[src/rtl/pipe_stage_reg_if.sv]
// rtl/pipe_stage_reg_if.sv - handshake and payload signals between two pipeline stages
interface pipe_stage_reg_if #(
    parameter int CTRL_W = 4,
    parameter int DATA_W = 16,
    parameter int REG_W  = 4
);
    logic              in_valid;
    logic              in_ready;
    logic [CTRL_W-1:0] in_ctrl;
    logic [DATA_W-1:0] in_data;
    logic [REG_W-1:0]  in_rd;

    logic              out_valid;
    logic              out_ready;
    logic [CTRL_W-1:0] out_ctrl;
    logic [DATA_W-1:0] out_data;
    logic [REG_W-1:0]  out_rd;

    // Surrounding stages: drive the upstream entry and the downstream ready
    modport master (
        output in_valid, in_ctrl, in_data, in_rd, out_ready,
        input  in_ready, out_valid, out_ctrl, out_data, out_rd
    );

    // The stage register itself
    modport slave (
        input  in_valid, in_ctrl, in_data, in_rd, out_ready,
        output in_ready, out_valid, out_ctrl, out_data, out_rd
    );
endinterface

[src/rtl/pipe_stage_reg.sv]
// rtl/pipe_stage_reg.sv - inter-stage pipeline register with skid buffer, flush and stall counter
module pipe_stage_reg #(
    parameter int CTRL_W = 4,
    parameter int DATA_W = 16,
    parameter int REG_W  = 4,
    parameter int CNT_W  = 16
) (
    input  logic             clk,
    input  logic             rst_n,
    input  logic             flush,
    pipe_stage_reg_if.slave  bus,
    output logic [CNT_W-1:0] stall_cnt
);
    typedef enum logic [1:0] {
        EMPTY = 2'd0,
        ONE   = 2'd1,
        FULL  = 2'd2
    } state_t;

    state_t            state_q, state_d;

    logic [CTRL_W-1:0] main_ctrl_q, main_ctrl_d;
    logic [DATA_W-1:0] main_data_q, main_data_d;
    logic [REG_W-1:0]  main_rd_q,   main_rd_d;

    logic [CTRL_W-1:0] skid_ctrl_q, skid_ctrl_d;
    logic [DATA_W-1:0] skid_data_q, skid_data_d;
    logic [REG_W-1:0]  skid_rd_q,   skid_rd_d;

    logic              out_valid_q;
    logic              in_ready_q;
    logic [CNT_W-1:0]  stall_cnt_q, stall_cnt_d;

    logic              acc;
    logic              deq;
    logic              stalled;

    assign acc     = bus.in_valid & in_ready_q;
    assign deq     = out_valid_q & bus.out_ready;
    assign stalled = out_valid_q & ~bus.out_ready;

    // Next-state for the main/skid entries; flush overrides any accept
    always_comb begin
        state_d     = state_q;
        main_ctrl_d = main_ctrl_q;
        main_data_d = main_data_q;
        main_rd_d   = main_rd_q;
        skid_ctrl_d = skid_ctrl_q;
        skid_data_d = skid_data_q;
        skid_rd_d   = skid_rd_q;

        if (flush) begin
            state_d     = EMPTY;
            main_ctrl_d = '0;
            skid_ctrl_d = '0;
        end else begin
            unique case (state_q)
                EMPTY: begin
                    if (acc) begin
                        state_d     = ONE;
                        main_ctrl_d = bus.in_ctrl;
                        main_data_d = bus.in_data;
                        main_rd_d   = bus.in_rd;
                    end
                end
                ONE: begin
                    if (acc && deq) begin
                        main_ctrl_d = bus.in_ctrl;
                        main_data_d = bus.in_data;
                        main_rd_d   = bus.in_rd;
                    end else if (acc) begin
                        state_d     = FULL;
                        skid_ctrl_d = bus.in_ctrl;
                        skid_data_d = bus.in_data;
                        skid_rd_d   = bus.in_rd;
                    end else if (deq) begin
                        state_d = EMPTY;
                    end
                end
                FULL: begin
                    if (deq) begin
                        state_d     = ONE;
                        main_ctrl_d = skid_ctrl_q;
                        main_data_d = skid_data_q;
                        main_rd_d   = skid_rd_q;
                    end
                end
                default: begin
                    state_d     = EMPTY;
                    main_ctrl_d = '0;
                    skid_ctrl_d = '0;
                end
            endcase
        end
    end

    // Saturating count of cycles the downstream stage held off a valid entry
    always_comb begin
        stall_cnt_d = stall_cnt_q;
        if (stalled && (stall_cnt_q != {CNT_W{1'b1}})) begin
            stall_cnt_d = stall_cnt_q + 1'b1;
        end
    end

    // State, payload and handshake flags; ready/valid are registered decodes of the next state
    always_ff @(posedge clk or negedge rst_n) begin
        if (!rst_n) begin
            state_q     <= EMPTY;
            main_ctrl_q <= '0;
            main_data_q <= '0;
            main_rd_q   <= '0;
            skid_ctrl_q <= '0;
            skid_data_q <= '0;
            skid_rd_q   <= '0;
            out_valid_q <= 1'b0;
            in_ready_q  <= 1'b1;
            stall_cnt_q <= '0;
        end else begin
            state_q     <= state_d;
            main_ctrl_q <= main_ctrl_d;
            main_data_q <= main_data_d;
            main_rd_q   <= main_rd_d;
            skid_ctrl_q <= skid_ctrl_d;
            skid_data_q <= skid_data_d;
            skid_rd_q   <= skid_rd_d;
            out_valid_q <= (state_d != EMPTY);
            in_ready_q  <= (state_d != FULL);
            stall_cnt_q <= stall_cnt_d;
        end
    end

    // Bubbles carry zero control so they can never write registers or memory
    assign bus.out_valid = out_valid_q;
    assign bus.out_ctrl  = main_ctrl_q & {CTRL_W{out_valid_q}};
    assign bus.out_data  = main_data_q;
    assign bus.out_rd    = main_rd_q;
    assign bus.in_ready  = in_ready_q;
    assign stall_cnt     = stall_cnt_q;
endmodule

[src/flat_wrapper.sv]
// flat-port wrapper written by rule: the top's interface ports become plain ports
module pipe_stage_reg_flat 
#(
    parameter int CTRL_W = 4,
    parameter int DATA_W = 16,
    parameter int REG_W  = 4,
    parameter int CNT_W  = 16
)
  (clk, rst_n, flush, stall_cnt, bus_in_valid, bus_in_ctrl, bus_in_data, bus_in_rd, bus_out_ready, bus_in_ready, bus_out_valid, bus_out_ctrl, bus_out_data, bus_out_rd);
  pipe_stage_reg_if #(.CTRL_W(CTRL_W), .DATA_W(DATA_W), .REG_W(REG_W)) bus_i ();
  input  logic clk;
  input  logic rst_n;
  input  logic flush;
  output logic [CNT_W-1:0] stall_cnt;
  input wire logic [$bits(bus_i.in_valid)-1:0] bus_in_valid;
  input wire logic [$bits(bus_i.in_ctrl)-1:0] bus_in_ctrl;
  input wire logic [$bits(bus_i.in_data)-1:0] bus_in_data;
  input wire logic [$bits(bus_i.in_rd)-1:0] bus_in_rd;
  input wire logic [$bits(bus_i.out_ready)-1:0] bus_out_ready;
  output wire logic [$bits(bus_i.in_ready)-1:0] bus_in_ready;
  output wire logic [$bits(bus_i.out_valid)-1:0] bus_out_valid;
  output wire logic [$bits(bus_i.out_ctrl)-1:0] bus_out_ctrl;
  output wire logic [$bits(bus_i.out_data)-1:0] bus_out_data;
  output wire logic [$bits(bus_i.out_rd)-1:0] bus_out_rd;
  assign bus_i.in_valid = bus_in_valid;
  assign bus_i.in_ctrl = bus_in_ctrl;
  assign bus_i.in_data = bus_in_data;
  assign bus_i.in_rd = bus_in_rd;
  assign bus_i.out_ready = bus_out_ready;
  assign bus_in_ready = bus_i.in_ready;
  assign bus_out_valid = bus_i.out_valid;
  assign bus_out_ctrl = bus_i.out_ctrl;
  assign bus_out_data = bus_i.out_data;
  assign bus_out_rd = bus_i.out_rd;
  pipe_stage_reg #(.CTRL_W(CTRL_W), .DATA_W(DATA_W), .REG_W(REG_W), .CNT_W(CNT_W)) u_core (.clk(clk), .rst_n(rst_n), .flush(flush), .bus(bus_i), .stall_cnt(stall_cnt));
endmodule
[config.mk]
export PLATFORM = ihp-sg13g2
export DESIGN_NAME = pipe_stage_reg_flat
export DESIGN_NICKNAME = d
export VERILOG_FILES = /design/src/rtl/pipe_stage_reg_if.sv /design/src/rtl/pipe_stage_reg.sv /design/src/flat_wrapper.sv
export SDC_FILE = /design/constraint.sdc
export NUM_CORES = 1
export LEC_CHECK = 0
export BUFFER_PORTS_ARGS = -buffer_cell sg13g2_buf_2
export CAP_MARGIN = 0
export CORE_ASPECT_RATIO = 0.9
export CORE_UTILIZATION = 50
export CTS_CLUSTER_SIZE = 5
export DETAILED_ROUTE_END_ITERATION = 7
export PLACE_DENSITY = 0.75
export SETUP_SLACK_MARGIN = 0.05
export SLEW_MARGIN = 20
export SYNTH_ARGS = -nofsm -noshare
export SYNTH_HDL_FRONTEND = slang
export SYNTH_SLANG_ARGS = --single-unit
[constraint.sdc]
create_clock -name clk -period 1.8 [get_ports clk]
set_input_delay 0.45 -clock clk [delete_from_list [all_inputs] [get_ports clk]]
set_output_delay 0.45 -clock clk [all_outputs]
set_load 0.005 [all_outputs]
==> results.sh <==
export IMPL_share_seq_of_total_power_pct=61.3
export IMPL_routedWlPerCell_um=25.6
export IMPL_synth_compound_area_share_pct=6.23
export IMPL_reg2reg_from="u_core.bus.out_valid"
export IMPL_drtIter0Drc=144
export IMPL_period_share_pct=75.8
export IMPL_synth_most_common_cell="dfrbpq_1"
export IMPL_p_sw_share_pct=18.5
export IMPL_antenna_found_initial=0
export IMPL_p_leak_nw=300
export IMPL_drt_first_pass_iters=4
export IMPL_overflow=0
export IMPL_syn_area_per_cell_um2=21.3
export IMPL_synth_simple_area_share_pct=13.6
export IMPL_grt_pass1_vias=2530
export IMPL_drv_slew=0
export IMPL_timing_final_ws_setup_ns=0.435
export IMPL_start_kind="flop"
export IMPL_n_tap_cell=0
export IMPL_r2r_end="u_core.bus.out_data[9]"
export IMPL_num_antenna_cells=0
export IMPL_period_needed_ns=1.36
export IMPL_hold_buffers=0
export IMPL_cp_required_ns=2.01
export IMPL_clock_path_buffers=2
export IMPL_cts_root_buf="buf_4"
export IMPL_cts_setup_buffers=0
export IMPL_place_ws_ns=0.180
export IMPL_ys_warnings_count=1
export IMPL_switchingPower_mw=0.834
export IMPL_synth_nets=302
export IMPL_setup_worst_path_class="reg2reg"
export IMPL_synth_cell_types=30
export IMPL_cts_tree="done"
export IMPL_synth_top_area_share_pct=57.2
export IMPL_peakVddDrop_uv=7030
export IMPL_power_density_nw_per_um2=639
export IMPL_cts_sinks=68
export IMPL_die_h_um=137
export IMPL_ys_seq_elements=68
export IMPL_use_metal4_pct=0
export IMPL_synth_common_cells="dfrbpq_1 (68), mux2_1 (64), a21oi_1 (17)"
export IMPL_synth_area_leaders="dfrbpq_1 (57%), mux2_1 (20%), a21oi_1 (2.6%)"
export IMPL_clkLatencyLatePin_ns=0.33
export IMPL_r2r_setup_slack_ns=0.44
export IMPL_grt_pass1_wl_um=16300
export IMPL_synth_comb_area_leader="multiplexers"
export IMPL_reg2reg_depth=5
export IMPL_io_buffer_count=70
export IMPL_cap_violations=0
export IMPL_finalSetupTns_ns=0
export IMPL_clkPwrFrac_pct=24.7
export IMPL_clock_fmax_ghz=0.733
export IMPL_drc=0
export IMPL_synth_cells=273
export IMPL_rows=26
export IMPL_hold_path_end="u_core.state_q[0]"
export IMPL_die_area_um2=20400
export IMPL_outcome="finished, violations left"
export IMPL_cts_resized=0
export IMPL_ios=71
export IMPL_finalHoldViolations=0
export IMPL_num_fill_cells=559
export IMPL_dp_hpwl_um=7810
export IMPL_die_x_um=149
export IMPL_busiest_layer="Metal2"
export IMPL_grt_max_degree=17
export IMPL_syn_area_um2=5820
export IMPL_clock_skew_ns=0.00709
export IMPL_hp_start="flush"
export IMPL_cp_arrival_ns=1.57
export IMPL_cp_max_fo=8
export IMPL_wirelength_um=10000
export IMPL_slew_headroom_pct=84.7
export IMPL_yosysTopAreaCell="dfrbpq_1"
export IMPL_via_per_inst=5.85
export IMPL_worst_pin_slew_ns=0.382
export IMPL_fin_nets=410
export IMPL_synth_xor_area_share_pct=0.498
export IMPL_cp_end_kind="flop"
export IMPL_area_growth_synth_to_final_pct=21.2
export IMPL_drive_gt1_share_pct=25.8
export IMPL_grtUsagemetal2_pct=17.7
export IMPL_start_util_pct=52.3
export IMPL_htreeDepth=4
export IMPL_final_setup_viol_count=0
export IMPL_core_area_um2=11100
export IMPL_violations="fanout limit"
export IMPL_drv_fanout=1
export IMPL_ys_seq_area_share_pct=57.2
export IMPL_cts_buffers=17
export IMPL_p_int_mw=3.68
export IMPL_comb_power_share_pct=14.0
export IMPL_holdPathStages=2
export IMPL_grt_util_metal3_pct=11.0
export IMPL_synth_ff_type="dfrbpq_1"
export IMPL_gr_usage_all_layers_pct=7.01
export IMPL_hold_class="in2reg"
export IMPL_rsz0062_at_grt="no"
export IMPL_gp_congestion=0.516
export IMPL_synth_mux_area_share_pct=19.9
export IMPL_vias=2288
export IMPL_clkTransAtPathRegs_ns=0.03
export IMPL_ant_nets=0
==> sequential cells by signal, indices dropped and copies added, names as in the netlist <==
signal,cells
u_core.skid_ctrl_q,4
u_core.bus.out_rd,4
u_core.state_q,2
u_core.main_ctrl_q,4
u_core.skid_data_q,16
u_core.stall_cnt,16
u_core.bus.out_data,16
u_core.bus.in_ready,1
u_core.skid_rd_q,4
u_core.bus.out_valid,1
==> area by class of cell <==
cell class                      count  area [µm²]  area share [%]
Sequential cell                    68        3330            47.2
Multi-Input combinational cell    187        2350            33.2
Timing Repair Buffer               99         884            12.5
Clock buffer                       17         392            5.55
Clock inverter                     12        65.3           0.925
Inverter                            8        43.5           0.617
==> kinds of logic (layout without fill, tap and decap cells) <==
group,count (synthesis),after routing
AND/OR/NAND/NOR,83,83
multiplexers,64,64
XOR/XNOR,2,2
buffers and inverters,18,136
flip-flops,68,68
AO/OA/AOI/OAI,38,38
==> cells in the final DEF (no fill, tap or decap), types with 6 or more instances in the layout <==
| cell type | n |
|---|---|
| mux2_1 | 64 |
| buf_1 | 24 |
| a21oi_1 | 17 |
| inv_1 | 20 |
| nand2b_1 | 11 |
| buf_8 | 18 |
| nand3_1 | 8 |
| o21ai_1 | 14 |
| dfrbpq_1 | 68 |
| nand2_1 | 10 |
| nor2_1 | 14 |
| buf_2 | 73 |
| or3_1 | 6 |
| nor2b_1 | 11 |
==> worst max-delay path, cell delays in order (launching register included) <==
cell	delay, ns
dfrbpq_1	0.25
and2_1	0.19
a22oi_1	0.12
a21oi_1	0.33
buf_1	0.18
mux2_1	0.17
==> worst max path at each step <==
| stage | startpoint | endpoint | slack (ns) |
|---|---|---|---|
| finish | u_core.bus.out_valid | u_core.bus.out_data[9] | 0.44 |
| global route | u_core.bus.out_valid | u_core.bus.out_data[9] | 0.32 |
| CTS | u_core.bus.out_valid | u_core.bus.out_data[9] | 0.43 |
| detailed placement | bus_out_ready | u_core.bus.out_data[13] | 0.18 |
| global placement | bus_out_ready | u_core.bus.out_data[6] | 0.23 |
| floorplan | bus_out_ready | u_core.bus.out_data[0] | 0.58 |
==> layer usage <==
layer / vias up / wire length (µm)
Metal1: 1244 / -
Metal2: 1034 / 5740
Metal3: 10 / 4250
Metal4: 0 / 21
Metal5: - / 0
==> power by group through the flow <==
| stage | Combinational, mW | Clock, mW | Sequential, mW |
|---|---|---|---|
| 2_1_floorplan | 0.360 | 0 | 2.75 |
| 3_3_place_gp | 0.626 | 0 | 2.78 |
| 3_5_place_dp | 0.647 | 0 | 2.79 |
| 4_1_cts | 0.649 | 1.13 | 2.77 |
| 5_1_grt | 0.706 | 1.21 | 2.80 |
| 6_report | 0.634 | 1.11 | 2.77 |
==> per-stage QoR <==
| step | power (mW) | utilization, % | instance area [µm²] | hold WS [ns] | std cells |
|---|---|---|---|---|---|
| floorplan | 3.11 | - | 5820 | 0.279 | 273 |
| global placement | 3.40 | 59.3 | 6600 | 0.293 | 362 |
| detailed placement | 3.43 | 59.3 | 6600 | 0.297 | 362 |
| finish | 4.52 | 63.4 | 7060 | 0.297 | 391 |
| global route | 4.72 | 63.4 | 7060 | 0.281 | 391 |
| CTS | 4.55 | 63.4 | 7060 | 0.276 | 391 |
Note: power is estimated with default switching activity, not from simulation.
